## src/rtl/mem_port_arbiter.sv

```systemverilog
// -----------------------------------------------------------------------------
// mem_port_arbiter
//   Shares one single-port unified memory between the fetch stage (instruction
//   reads) and the MEM stage (data loads/stores). Each access is a
//   request/ready handshake to memory, answered with a one-cycle ack and
//   registered read data. Per-port stall requests and a sticky timeout flag
//   are also produced.
//
//   Optional feature macro: ARB_RR_EN
//     defined   : round-robin between fetch and data on simultaneous requests
//     undefined : fixed priority, data port always wins
//
// state      | meaning
// -----------+--------------------------------------------------------------
// S_IDLE     | no access in flight; sample requests and grant one port
// S_GRANT_IF | fetch access on the memory bus, waiting for mem_ready/timeout
// S_GRANT_DM | data access on the memory bus, waiting for mem_ready/timeout
// S_DONE     | ack pulse to the granted port; requests are not sampled
//
// Ports
//   i_clk, i_rst_n                        clock, async active-low reset
//   i_if_req, i_if_addr                   fetch read request
//   o_if_ack, o_if_rdata                  fetch completion pulse and data
//   i_dm_req, i_dm_we, i_dm_addr,
//   i_dm_wdata                            data load/store request
//   o_dm_ack, o_dm_rdata                  data completion pulse and load data
//   o_mem_req, o_mem_we, o_mem_addr,
//   o_mem_wdata                           memory request side
//   i_mem_ready, i_mem_rdata              memory completion and read data
//   o_if_stall, o_dm_stall                stall requests toward stall_unit
//   o_bus_err                             sticky memory timeout flag
// -----------------------------------------------------------------------------
module mem_port_arbiter #(
    parameter int ADDR_W      = 32,
    parameter int DATA_W      = 32,
    parameter int TIMEOUT_CYC = 255
) (
    input  logic              i_clk,
    input  logic              i_rst_n,
    input  logic              i_if_req,
    input  logic [ADDR_W-1:0] i_if_addr,
    output logic              o_if_ack,
    output logic [DATA_W-1:0] o_if_rdata,
    input  logic              i_dm_req,
    input  logic              i_dm_we,
    input  logic [ADDR_W-1:0] i_dm_addr,
    input  logic [DATA_W-1:0] i_dm_wdata,
    output logic              o_dm_ack,
    output logic [DATA_W-1:0] o_dm_rdata,
    output logic              o_mem_req,
    output logic              o_mem_we,
    output logic [ADDR_W-1:0] o_mem_addr,
    output logic [DATA_W-1:0] o_mem_wdata,
    input  logic              i_mem_ready,
    input  logic [DATA_W-1:0] i_mem_rdata,
    output logic              o_if_stall,
    output logic              o_dm_stall,
    output logic              o_bus_err
);

    typedef enum logic [1:0] {
        S_IDLE     = 2'd0,
        S_GRANT_IF = 2'd1,
        S_GRANT_DM = 2'd2,
        S_DONE     = 2'd3
    } state_t;

    // Last counted cycle before the access is abandoned.
    localparam logic [7:0] TO_LAST = 8'(TIMEOUT_CYC - 1);

    state_t            r_state;
    logic [7:0]        r_cnt;
    logic              r_if_ack;
    logic              r_dm_ack;
    logic [DATA_W-1:0] r_if_rdata;
    logic [DATA_W-1:0] r_dm_rdata;
    logic              r_mem_req;
    logic              r_mem_we;
    logic [ADDR_W-1:0] r_mem_addr;
    logic [DATA_W-1:0] r_mem_wdata;
    logic              r_bus_err;
    logic              w_pick_dm;
    logic [DATA_W-1:0] w_rdata;

`ifdef ARB_RR_EN
    // 1 = data port got the most recent grant; reset value favours DM next.
    logic              r_last_dm;

    assign w_pick_dm = i_dm_req & (~i_if_req | ~r_last_dm);
`else
    assign w_pick_dm = i_dm_req;
`endif

    // Stores return zero data to the requester.
    assign w_rdata = r_mem_we ? '0 : i_mem_rdata;

    always_ff @(posedge i_clk or negedge i_rst_n) begin
        if (!i_rst_n) begin
            r_state     <= S_IDLE;
            r_cnt       <= '0;
            r_if_ack    <= 1'b0;
            r_dm_ack    <= 1'b0;
            r_if_rdata  <= '0;
            r_dm_rdata  <= '0;
            r_mem_req   <= 1'b0;
            r_mem_we    <= 1'b0;
            r_mem_addr  <= '0;
            r_mem_wdata <= '0;
            r_bus_err   <= 1'b0;
`ifdef ARB_RR_EN
            r_last_dm   <= 1'b0;
`endif
        end else begin
            r_if_ack <= 1'b0;
            r_dm_ack <= 1'b0;
            case (r_state)
                S_IDLE: begin
                    if (i_dm_req || i_if_req) begin
                        r_state     <= w_pick_dm ? S_GRANT_DM : S_GRANT_IF;
                        r_mem_req   <= 1'b1;
                        r_mem_we    <= w_pick_dm & i_dm_we;
                        r_mem_addr  <= w_pick_dm ? i_dm_addr : i_if_addr;
                        r_mem_wdata <= w_pick_dm ? i_dm_wdata : '0;
                        r_cnt       <= '0;
`ifdef ARB_RR_EN
                        r_last_dm   <= w_pick_dm;
`endif
                    end
                end
                S_GRANT_IF, S_GRANT_DM: begin
                    // Ready beats a coincident timeout.
                    if (i_mem_ready) begin
                        r_mem_req <= 1'b0;
                        r_state   <= S_DONE;
                        if (r_state == S_GRANT_DM) begin
                            r_dm_ack   <= 1'b1;
                            r_dm_rdata <= w_rdata;
                        end else begin
                            r_if_ack   <= 1'b1;
                            r_if_rdata <= w_rdata;
                        end
                    end else if (r_cnt == TO_LAST) begin
                        r_mem_req <= 1'b0;
                        r_bus_err <= 1'b1;
                        r_state   <= S_DONE;
                        if (r_state == S_GRANT_DM) begin
                            r_dm_ack   <= 1'b1;
                            r_dm_rdata <= '0;
                        end else begin
                            r_if_ack   <= 1'b1;
                            r_if_rdata <= '0;
                        end
                    end else begin
                        r_cnt <= r_cnt + 8'd1;
                    end
                end
                S_DONE: begin
                    r_state <= S_IDLE;
                end
                default: begin
                    r_state <= S_IDLE;
                end
            endcase
        end
    end

    assign o_if_ack    = r_if_ack;
    assign o_dm_ack    = r_dm_ack;
    assign o_if_rdata  = r_if_rdata;
    assign o_dm_rdata  = r_dm_rdata;
    assign o_mem_req   = r_mem_req;
    assign o_mem_we    = r_mem_we;
    assign o_mem_addr  = r_mem_addr;
    assign o_mem_wdata = r_mem_wdata;
    assign o_bus_err   = r_bus_err;
    assign o_if_stall  = i_if_req & ~r_if_ack;
    assign o_dm_stall  = i_dm_req & ~r_dm_ack;

endmodule

```

## config.mk

```make
export PLATFORM = asap7
export DESIGN_NAME = mem_port_arbiter
export DESIGN_NICKNAME = d
export VERILOG_FILES = /design/src/rtl/mem_port_arbiter.sv
export SDC_FILE = /design/constraint.sdc
export NUM_CORES = 1
export LEC_CHECK = 0
export BUFFER_PORTS_ARGS = -buffer_cell BUFx2_ASAP7_75t_R
export CAP_MARGIN = 20
export CELL_PAD_IN_SITES_DETAIL_PLACEMENT = 0
export CELL_PAD_IN_SITES_GLOBAL_PLACEMENT = 2
export CORE_MARGIN = 1
export CORE_UTILIZATION = 33
export CORNER = BC
export CTS_CLUSTER_DIAMETER = 15
export CTS_CLUSTER_SIZE = 30
export DETAILED_ROUTE_END_ITERATION = 16
export GPL_TIMING_DRIVEN = 0
export PLACE_DENSITY_LB_ADDON = 0.1
export SKIP_CTS_REPAIR_TIMING = 1
export SYNTH_ARGS = -nofsm -noshare
export SYNTH_HDL_FRONTEND = slang
export SYNTH_SLANG_ARGS = --single-unit
```

## constraint.sdc

```tcl
# times in ps, capacitances in fF
create_clock -name i_clk -period 289 [get_ports i_clk]
set_clock_uncertainty 10 [all_clocks]
set_input_delay 14.45 -clock i_clk [delete_from_list [all_inputs] [get_ports i_clk]]
set_output_delay 14.45 -clock i_clk [all_outputs]
set_load 0.5 [all_outputs]
```

==> impl_metrics.tcl, run 1 <==
set metrics [dict create \
    slew_headroom_pct 57.9 \
    crit_slowest_cell "DFFASRHQNx1" \
    die_h_um 19.4 \
    clkLatencyLatePin_ps 63 \
    p_per_area_nw_per_um2 25800 \
    yosysWarnings 1 \
    pin_count 269 \
    die_area_um2 377 \
    cts_tree "built" \
    crit_family "simple AND/OR/NAND/NOR gates" \
    core_um2 300 \
    cap_violations 0 \
    rsz0062_at_grt "no" \
    slowest_delay_ps 54 \
    worst_ep_arrival_time_ps 279 \
    final.period_utilization_pct 80.2 \
    final_antenna_net_count 0 \
    r2r_slack_ps 57 \
    swShare_pct 32.7 \
    htree_levels 4 \
    crit_fanout 10 \
    reg2reg_to "o_dm_rdata[7]$_DFFE_PN0P_" \
    synthCells 686 \
    hold_path_class "in2reg" \
    root_buffer "BUFx4" \
    grt_max_degree 56 \
    final_cells 1510 \
    tns_ps 0 \
    grt_overflow_total 0 \
    netSwitchingPower_mw 1.30 \
    cp-endpoint "o_dm_rdata[7]$_DFFE_PN0P_" \
    worst-path-buf-inv 2 \
    whs_ps -31.1 \
    ys_types 24 \
    clock_sinks 143 \
    synth_comb_area_leader "compound AO/OA/AOI/OAI gates" \
    area_growth_syn_to_layout_pct 54.1 \
    syn-cell-area_um2 100 \
    yosys.area_share.simple_pct 12.9 \
    drc 0 \
    worst_slew_pin_slew_ps 135 \
    yosysSeqAreaShare_pct 54.2 \
    clk_pin_slew_worst_paths_ps 11 \
    mostFrequentLayoutCells "BUFx2, INVx1, DFFASRHQNx1, TIEHIx1, AND5x1" \
    vias_per_cell 6.15 \
    status "finished, violations left" \
    synthAdderAreaFrac_pct 0 \
    worst-setup-path-type "reg2reg" \
    startpoint "r_cnt[4]$_DFFE_PN0P_" \
    wirelength_um 2890 \
    n_antenna_cell 0 \
    layout_commonest_cell "BUFx2" \
    violations "negative hold slack" \
    finalWeightedCongestion 0.532 \
    dr_total_vias 9287 \
    worstSetupPathDepth 6 \
    path_cells "OR4x1 > OR5x1 > BUFx6f > AO21x2 > BUFx6f > AO21x2" \
    nNetsFinal 1504 \
    pre_cts_slack_ps 62.6 \
    first_pass_iters 4 \
    port_buffers 267 \
    final_max_slew_viol_count 0 \
    peakVddDrop_mv 5.49 \
    endpoint_kind "flip-flop" \
    p_int_mw 2.67 \
    power_frac_clock_pct 20.1 \
    ys_ff_latch 143 \
    r2r_cells 6 \
    die_w_um 19.4 \
    reg2reg_from "r_cnt[4]$_DFFE_PN0P_" \
    grt_usage_pct 8.67 \
    dp_cells 1225 \
    fill_cells 1759 \
    crit_required_ps 336 \
    synth-compound-area-share_pct 20.0 \
    leakagePower_nw 74.3 \
    grt_first_pass_wirelength_um 4130 \
    cts_buffers 17 \
    cp-start-kind "flip-flop" \
    first_global_vias 7496 \
    dr.first_iter.drc_count 202 \
    wire_per_inst_um 1.91 \
    syn_area_per_cell_um2 0.146 \
    finalSetupViolCount 0 \
    max_freq_ghz 4.31 \
    hpwl_um 2080 \
    start_util_pct 33.4 \
    finalHoldViolCount 135 \
    fin_ws_ps 57.2 \
    cts_buffer_depth 2 \
    period_minus_slack_ps 232 \
    synth_xor_area_share_pct 0.321 \
    p_seq_share_pct 33.1 \
    drive_above_1_share_pct 52.0 \
    comb_power_share_pct 46.8 \
    num_rows 64 \
]
==> worst min-delay path, delay by kind of cell <==
family                 cells  cell delay (ps)
AOI/OAI and AO/OA          2               22
and+or+nand+nor            1                6
buffers and inverters      1               11
==> kinds of logic after synthesis <==
family	Yosys count
xor+xnor	2
compound gates	180
flops	143
buf+inv	235
simple gates	125
other cells	1
==> through the flow <==
step                instance area (um^2)  utilization [%]  power, mW
floorplan                            106                -       2.34
global placement                     129             43.2       2.91
detailed placement                   130             43.4       2.92
CTS                                  136             45.2       3.71
global route                         154             51.4       4.13
finish                               154             51.4       3.97
==> per-layer routing <==
metal / wire length (um) / vias up / share of wire (%) / track usage, %
M1: - / 3557 / - / -
M2: 1150 / 5034 / 40 / 20.9
M3: 1350 / 538 / 47 / 14.8
M4: 253 / 158 / 8.8 / 3.66
M5: 143 / 0 / 4.9 / 3.81
M6: 0 / 0 / 0 / 0
M7: 0 / - / 0 / 0
==> Yosys cell counts (all sizes together) <==
master | instances | area [um^2]
NAND2 | 37 | 3.24
OAI21 | 4 | 0.467
OA211 | 36 | 4.20
AND5 | 64 | 7.46
AND2 | 6 | 0.525
OA21 | 1 | 0.102
AO21 | 67 | 6.74
AO22 | 2 | 0.262
NOR2 | 4 | 0.350
OR4 | 4 | 0.408
OR3 | 4 | 0.350
TIEHI | 1 | 0.0437
BUF | 59 | 4.81
AOI21 | 35 | 4.08
DFFASRHQN | 143 | 54.2
XNOR2 | 1 | 0.160
INV | 176 | 7.70
OR5 | 1 | 0.117
AO32 | 33 | 3.85
AND3 | 5 | 0.437
AO221 | 2 | 0.292
XOR2 | 1 | 0.160
==> power groups by stage <==
stage          Clock (mW)  Combinational [mW]  Sequential, mW
2_1_floorplan           0                1.02            1.31
3_3_place_gp            0                1.58            1.33
3_5_place_dp            0                1.59            1.33
4_1_cts             0.806                1.59            1.32
5_1_grt             0.828                1.97            1.33
6_report            0.797                1.86            1.32
==> worst min-delay path by stage <==
stage	from	endpoint	slack [ps]	depth (start not counted)
after floorplan	i_rst_n	o_bus_err$_DFFE_PN0P_	-12	0
after global placement	i_dm_wdata[19]	o_mem_wdata[19]$_DFFE_PN0P_	21	2
after detailed placement	i_rst_n	o_if_rdata[12]$_DFFE_PN0P_	16	1
after CTS	i_rst_n	o_if_rdata[12]$_DFFE_PN0P_	-51	1
after global routing	i_if_addr[0]	o_mem_addr[0]$_DFFE_PN0P_	-33	4
final	i_if_addr[0]	o_mem_addr[0]$_DFFE_PN0P_	-31	4
==> final cells by class <==
type	count	area (um^2)	share of cell area, %
tie cells	143	6.25	4.06
plain buffers	59	4.81	3.12
inverters	176	7.70	5.00
clock buffers	25	5.00	3.25
multi-input cells	307	33.2	21.6
well taps	128	3.73	2.42
clock inverters	6	0.510	0.331
repair buffers	523	38.6	25.1
flip-flops and latches	143	54.2	35.2
==> state kept, by name (all words and copies together), names as in the netlist <==
register / flops
o_dm_rdata: 32
o_if_rdata: 32
o_mem_addr: 32
o_mem_wdata: 32
r_cnt: 8
r_state: 2
o_bus_err: 1
o_dm_ack: 1
o_if_ack: 1
o_mem_req: 1
o_mem_we: 1
Note: power is estimated with default switching activity, not from simulation.
==> inputs of run 2 (changes only) <==
- ABC_AREA: default -> 1
- clock period: 289 -> 230 ps (I/O delays scaled with it)
==> impl_metrics.tcl, run 2 <==
set metrics [dict create \
    status "finished, violations left" \
    violations "negative hold slack" \
    cts_tree "built" \
    netSwitchingPower_mw 1.89 \
    reg2reg_from "r_cnt[2]$_DFFE_PN0P_" \
    start_util_pct 33.7 \
    layout_commonest_cell "BUFx2" \
    syn_area_per_cell_um2 0.134 \
    ys_types 26 \
    slew_headroom_pct 54.3 \
    synth_most_common_cell "INVx1" \
    whs_path_depth 3 \
    multiInputGateArea_um2 41.8 \
    fill_cells 1933 \
    synthCells 805 \
    num_rows 66 \
    finalHoldViolCount 61 \
    seq_area_um2 54.2 \
    clk_pin_slew_worst_paths_ps 12 \
    r2r_cells 7 \
    worst-setup-path-type "reg2reg" \
    port_buffers 268 \
    area_growth_syn_to_layout_pct 52.5 \
    period_minus_slack_ps 220 \
    wirelength_um 3100 \
    yosysSeqAreaShare_pct 50.1 \
    grt_usage_pct 8.75 \
    cp-start-kind "flip-flop" \
    reg2reg_to "o_if_rdata[4]$_DFFE_PN0P_" \
    worstSetupPathDepth 7 \
    synthAdderAreaFrac_pct 0 \
    worst_ep_arrival_time_ps 257 \
    cts_buffer_depth 2 \
    drive_above_1_share_pct 44.9 \
    synth_top_cell_area_share_pct 50.1 \
    synthTopCellsByArea "DFFASRHQNx1, OAI21x1, AO21x1, INVx1, NAND2x1" \
    grt_first_pass_wirelength_um 4420 \
    dr.first_iter.drc_count 161 \
    rsz0062_at_grt "no" \
    p_int_mw 3.26 \
    leakagePower_nw 80.9 \
    clkLatencyLatePin_ps 64 \
    wire_per_inst_um 1.86 \
    p_seq_share_pct 32.8 \
    worst-path-buf-inv 1 \
    drc 0 \
    final.period_utilization_pct 95.6 \
    final_core_util_pct 51.3 \
    hold_path_class "in2reg" \
    synth.top_cells.by_count "INVx1, DFFASRHQNx1, OAI21x1, AO21x1, NAND2x1" \
    crit_required_ps 268 \
    final_antenna_net_count 0 \
    crit_family "simple AND/OR/NAND/NOR gates" \
    synth_comb_area_leader "compound AO/OA/AOI/OAI gates" \
    first_pass_iters 4 \
    finalSetupViolCount 0 \
    cp_common_cell "NOR2x2" \
    yosysTopAreaCell "DFFASRHQNx1" \
    worst_slew_pin_slew_ps 146 \
    vias_per_cell 5.83 \
    dr_total_vias 9726 \
    grt_overflow_total 0 \
    slowest_delay_ps 54 \
    hold_end "o_mem_addr[20]$_DFFE_PN0P_" \
    grt_max_degree 54 \
    p_per_area_nw_per_um2 31200 \
    syn-cell-area_um2 108 \
    whs_ps -36.5 \
    pin_count 269 \
    die_area_um2 404 \
    yosysWarnings 1 \
    mostFrequentLayoutCells "BUFx2, INVx1, DFFASRHQNx1, TIEHIx1, OAI21x1" \
    nNetsFinal 1659 \
    comb_power_share_pct 48.3 \
    endpoint_kind "flip-flop" \
    clock_sinks 143 \
    final_max_slew_viol_count 0 \
    max_freq_ghz 4.55 \
    ys_ff_latch 143 \
    synth_xor_area_share_pct 0.445 \
    die_w_um 20.1 \
    die_h_um 20.1 \
    final_cells 1669 \
    root_buffer "BUFx4" \
    swShare_pct 36.7 \
    path_cells "NOR2x2 > NAND2x2 > NOR2x2 > NOR2x2 > NOR2x2 > BUFx6f > OAI21x1" \
    synth-compound-area-share_pct 20.8 \
    crit_fanout 10 \
    hpwl_um 2250 \
    htree_levels 4 \
    first_global_vias 7994 \
    peakVddDrop_mv 7.84 \
    power_frac_clock_pct 18.9 \
    n_antenna_cell 0 \
    min_from "i_if_addr[20]" \
    core_um2 321 \
    r2r_slack_ps 10 \
    cts_buffers 17 \
    yosys.area_share.simple_pct 17.4 \
    synth-main-ff-cell "DFFASRHQNx1" \
    async_flop_share_pct 100 \
    dp_cells 1349 \
    crit_slowest_cell "DFFASRHQNx1" \
    cap_violations 0 \
    finalWeightedCongestion 0.543 \
]
==> run 2: worst reg2reg max path, delay by kind of cell (launching register included) <==
family	cells	stage delay, ps
compound gates	1	14
buf+inv	1	26
flops	1	54
simple gates	5	102
==> run 2: kinds of logic (layout without fill, tap and decap cells) <==
kind of cell / after synthesis / in the layout
other: 1 / 143
and+or+nand+nor: 204 / 204
AOI/OAI and AO/OA: 219 / 219
xor gates and xnor gates: 3 / 3
buffers and inverters: 235 / 825
DFF: 143 / 143
==> run 2: per-stage QoR <==
| step | hold slack, ps | setup WS (ps) | setup TNS, ps | power (mW) | area (um^2) |
|---|---|---|---|---|---|
| CTS | -54.5 | -1.63 | -10.4 | 4.91 | 144 |
| finish | -36.5 | 10.1 | 0 | 5.14 | 165 |
| global placement | 20.1 | 2.02 | 0 | 3.93 | 138 |
| detailed placement | 14.9 | 1.19 | 0 | 3.93 | 138 |
| floorplan | -15.4 | 25.0 | 0 | 3.17 | 114 |
| global route | -39.8 | 2.21 | 0 | 5.35 | 165 |
==> run 2: routing by layer <==
layer	part of all wire, %	global-route usage (%)	vias up	routed length (um)
M7	0	0	-	0
M5	6.1	3.94	0	189
M1	-	-	3810	-
M6	0	0	0	0
M2	39	19.9	5206	1220
M4	7.8	3.22	184	240
M3	47	16.2	526	1450
==> run 2: how the worst max path moves through the flow <==
stage                               startpoint                    endpoint  slack (ps)
after floorplan           r_cnt[3]$_DFFE_PN0P_  o_if_rdata[12]$_DFFE_PN0P_          25
after global placement    r_cnt[3]$_DFFE_PN0P_  o_if_rdata[13]$_DFFE_PN0P_           2
after detailed placement  r_cnt[3]$_DFFE_PN0P_  o_if_rdata[16]$_DFFE_PN0P_           1
after CTS                 r_cnt[3]$_DFFE_PN0P_  o_if_rdata[20]$_DFFE_PN0P_          -2
after global routing      r_cnt[2]$_DFFE_PN0P_   o_if_rdata[4]$_DFFE_PN0P_           2
final                     r_cnt[2]$_DFFE_PN0P_   o_if_rdata[4]$_DFFE_PN0P_          10
==> run 2: final cells by class <==
type                    count  share of cell area (%)
plain buffers              50                    2.44
repair buffers            559                    25.1
clock inverters             7                   0.345
well taps                 132                    2.33
tie cells                 143                    3.79
flip-flops and latches    143                    32.9
clock buffers              24                    2.86
multi-input cells         426                    25.3
inverters                 185                    4.92
==> run 2: power by group through the flow <==
stage | sequential [mW] | clock, mW | combinational (mW)
5_1_grt | 1.71 | 1.02 | 2.62
6_report | 1.69 | 0.973 | 2.48
3_3_place_gp | 1.71 | 0 | 2.21
2_1_floorplan | 1.69 | 0 | 1.49
3_5_place_dp | 1.71 | 0 | 2.22
4_1_cts | 1.69 | 0.991 | 2.23
==> inputs of run 3 (changes only) <==
- MAX_ROUTING_LAYER: default -> M5
==> impl_metrics.tcl, run 3 (synthesis gave the netlist of run 2 again) <==
set metrics [dict create \
    start_util_pct 33.7 \
    cts_buffer_depth 2 \
    vias_per_cell 5.83 \
    grt_overflow_total 0 \
    worst-setup-path-type "reg2reg" \
    crit_required_ps 267 \
    netSwitchingPower_mw 1.89 \
    wirelength_um 3090 \
    wire_per_inst_um 1.86 \
    pin_count 269 \
    finalWeightedCongestion 0.591 \
    cp_common_cell "NOR2x2" \
    pre_cts_slack_ps 1.07 \
    max_freq_ghz 4.51 \
    htree_levels 4 \
    leakagePower_nw 80.6 \
    worst-path-buf-inv 1 \
    whs_ps -36.3 \
    die_area_um2 404 \
    swShare_pct 36.7 \
    multiInputGateArea_um2 41.8 \
    crit_family "simple AND/OR/NAND/NOR gates" \
    first_global_vias 7944 \
    final_cells 1664 \
    dr_total_vias 9708 \
    area_growth_syn_to_layout_pct 52.1 \
    grt_first_pass_wirelength_um 4420 \
    tns_ps 0 \
    p_int_mw 3.26 \
    die_h_um 20.1 \
    first_pass_iters 3 \
    drc 0 \
    comb_power_share_pct 48.3 \
    n_antenna_cell 0 \
    fin_ws_ps 8.22 \
    hold_path_class "in2reg" \
    crit_fanout 10 \
    cap_violations 0 \
    nNetsFinal 1654 \
    grt_max_degree 54 \
    seq_area_um2 54.2 \
    peakVddDrop_mv 7.85 \
    total_power_mw 5.14 \
    p_per_area_nw_per_um2 31200 \
    worst_slew_pin_slew_ps 151 \
    port_buffers 268 \
    clkLatencyLatePin_ps 63 \
    finalSetupViolCount 0 \
    mostFrequentLayoutCells "BUFx2, INVx1, DFFASRHQNx1, TIEHIx1, OAI21x1" \
    layout_commonest_cell "BUFx2" \
    period_minus_slack_ps 222 \
    final_core_util_pct 51.2 \
    num_rows 66 \
    final_antenna_net_count 0 \
    root_buffer "BUFx4" \
    clock_sinks 143 \
    slew_headroom_pct 52.9 \
    status "finished, violations left" \
    die_w_um 20.1 \
    grt_usage_pct 11.4 \
    core_um2 321 \
    final_max_slew_viol_count 0 \
    path_cells "NOR2x2 > NAND2x2 > NOR2x2 > NOR2x2 > NOR2x2 > BUFx6f > OAI21x1" \
    cts_buffers 17 \
    worst_ep_arrival_time_ps 259 \
    design_area_um2 165 \
    endpoint_kind "flip-flop" \
    dp_cells 1349 \
    cts_tree "built" \
    finalHoldViolCount 61 \
    power_frac_clock_pct 18.9 \
    violations "negative hold slack" \
    slowest_delay_ps 54 \
    fill_cells 1929 \
    cp-start-kind "flip-flop" \
    final.period_utilization_pct 96.4 \
    crit_slowest_cell "DFFASRHQNx1" \
    drive_above_1_share_pct 44.7 \
    hpwl_um 2250 \
    postPlaceCellArea_um2 138 \
    p_seq_share_pct 32.8 \
    clk_pin_slew_worst_paths_ps 12 \
    dr.first_iter.drc_count 160 \
]
run 3: changes by cell type in the layout (fill, tap and decap cells not counted), sizes merged:
cell  before  now
BUF      633  628
run 3: final timing paths:
path	depth (start not counted)	to	slack, ps	start
max in group asynchronous	7	o_mem_addr[12]$_DFFE_PN0P_	80	i_rst_n
setup / recovery	7	o_if_rdata[11]$_DFFE_PN0P_	8	r_cnt[2]$_DFFE_PN0P_
setup reg to reg	7	o_if_rdata[11]$_DFFE_PN0P_	8	r_cnt[2]$_DFFE_PN0P_
hold reg to reg	1	o_if_rdata[21]$_DFFE_PN0P_	28	o_if_rdata[21]$_DFFE_PN0P_
hold / removal	3	o_mem_addr[20]$_DFFE_PN0P_	-36	i_if_addr[20]
min in group asynchronous	5	o_if_rdata[24]$_DFFE_PN0P_	2	i_rst_n
run 3: tightest hold or removal path: stages:
cell,delay (ps)
BUFx2,10
AO21x1,13
AO21x1,14
run 3: layout make-up:
class,instances,area share (%)
repair buffers,554,24.9
clock buffers,24,2.87
multi-input cells,426,25.4
flip-flops and latches,143,32.9
well taps,132,2.34
inverters,185,4.94
plain buffers,50,2.45
tie cells,143,3.80
clock inverters,7,0.346
run 3: power groups by stage:
| stage | combinational [mW] | sequential (mW) | clock (mW) |
|---|---|---|---|
| after floorplan | 1.49 | 1.69 | 0 |
| after detailed placement | 2.22 | 1.71 | 0 |
| after global routing | 2.62 | 1.71 | 1.02 |
| final | 2.48 | 1.69 | 0.972 |
| after CTS | 2.23 | 1.69 | 0.991 |
| after global placement | 2.21 | 1.71 | 0 |
run 3: per-layer routing:
metal / wire length (um) / track usage, %
M7: 0 / -
M6: 0 / -
M5: 172 / 3.69
M4: 213 / 2.70
M3: 1470 / 16.4
M2: 1240 / 20.5
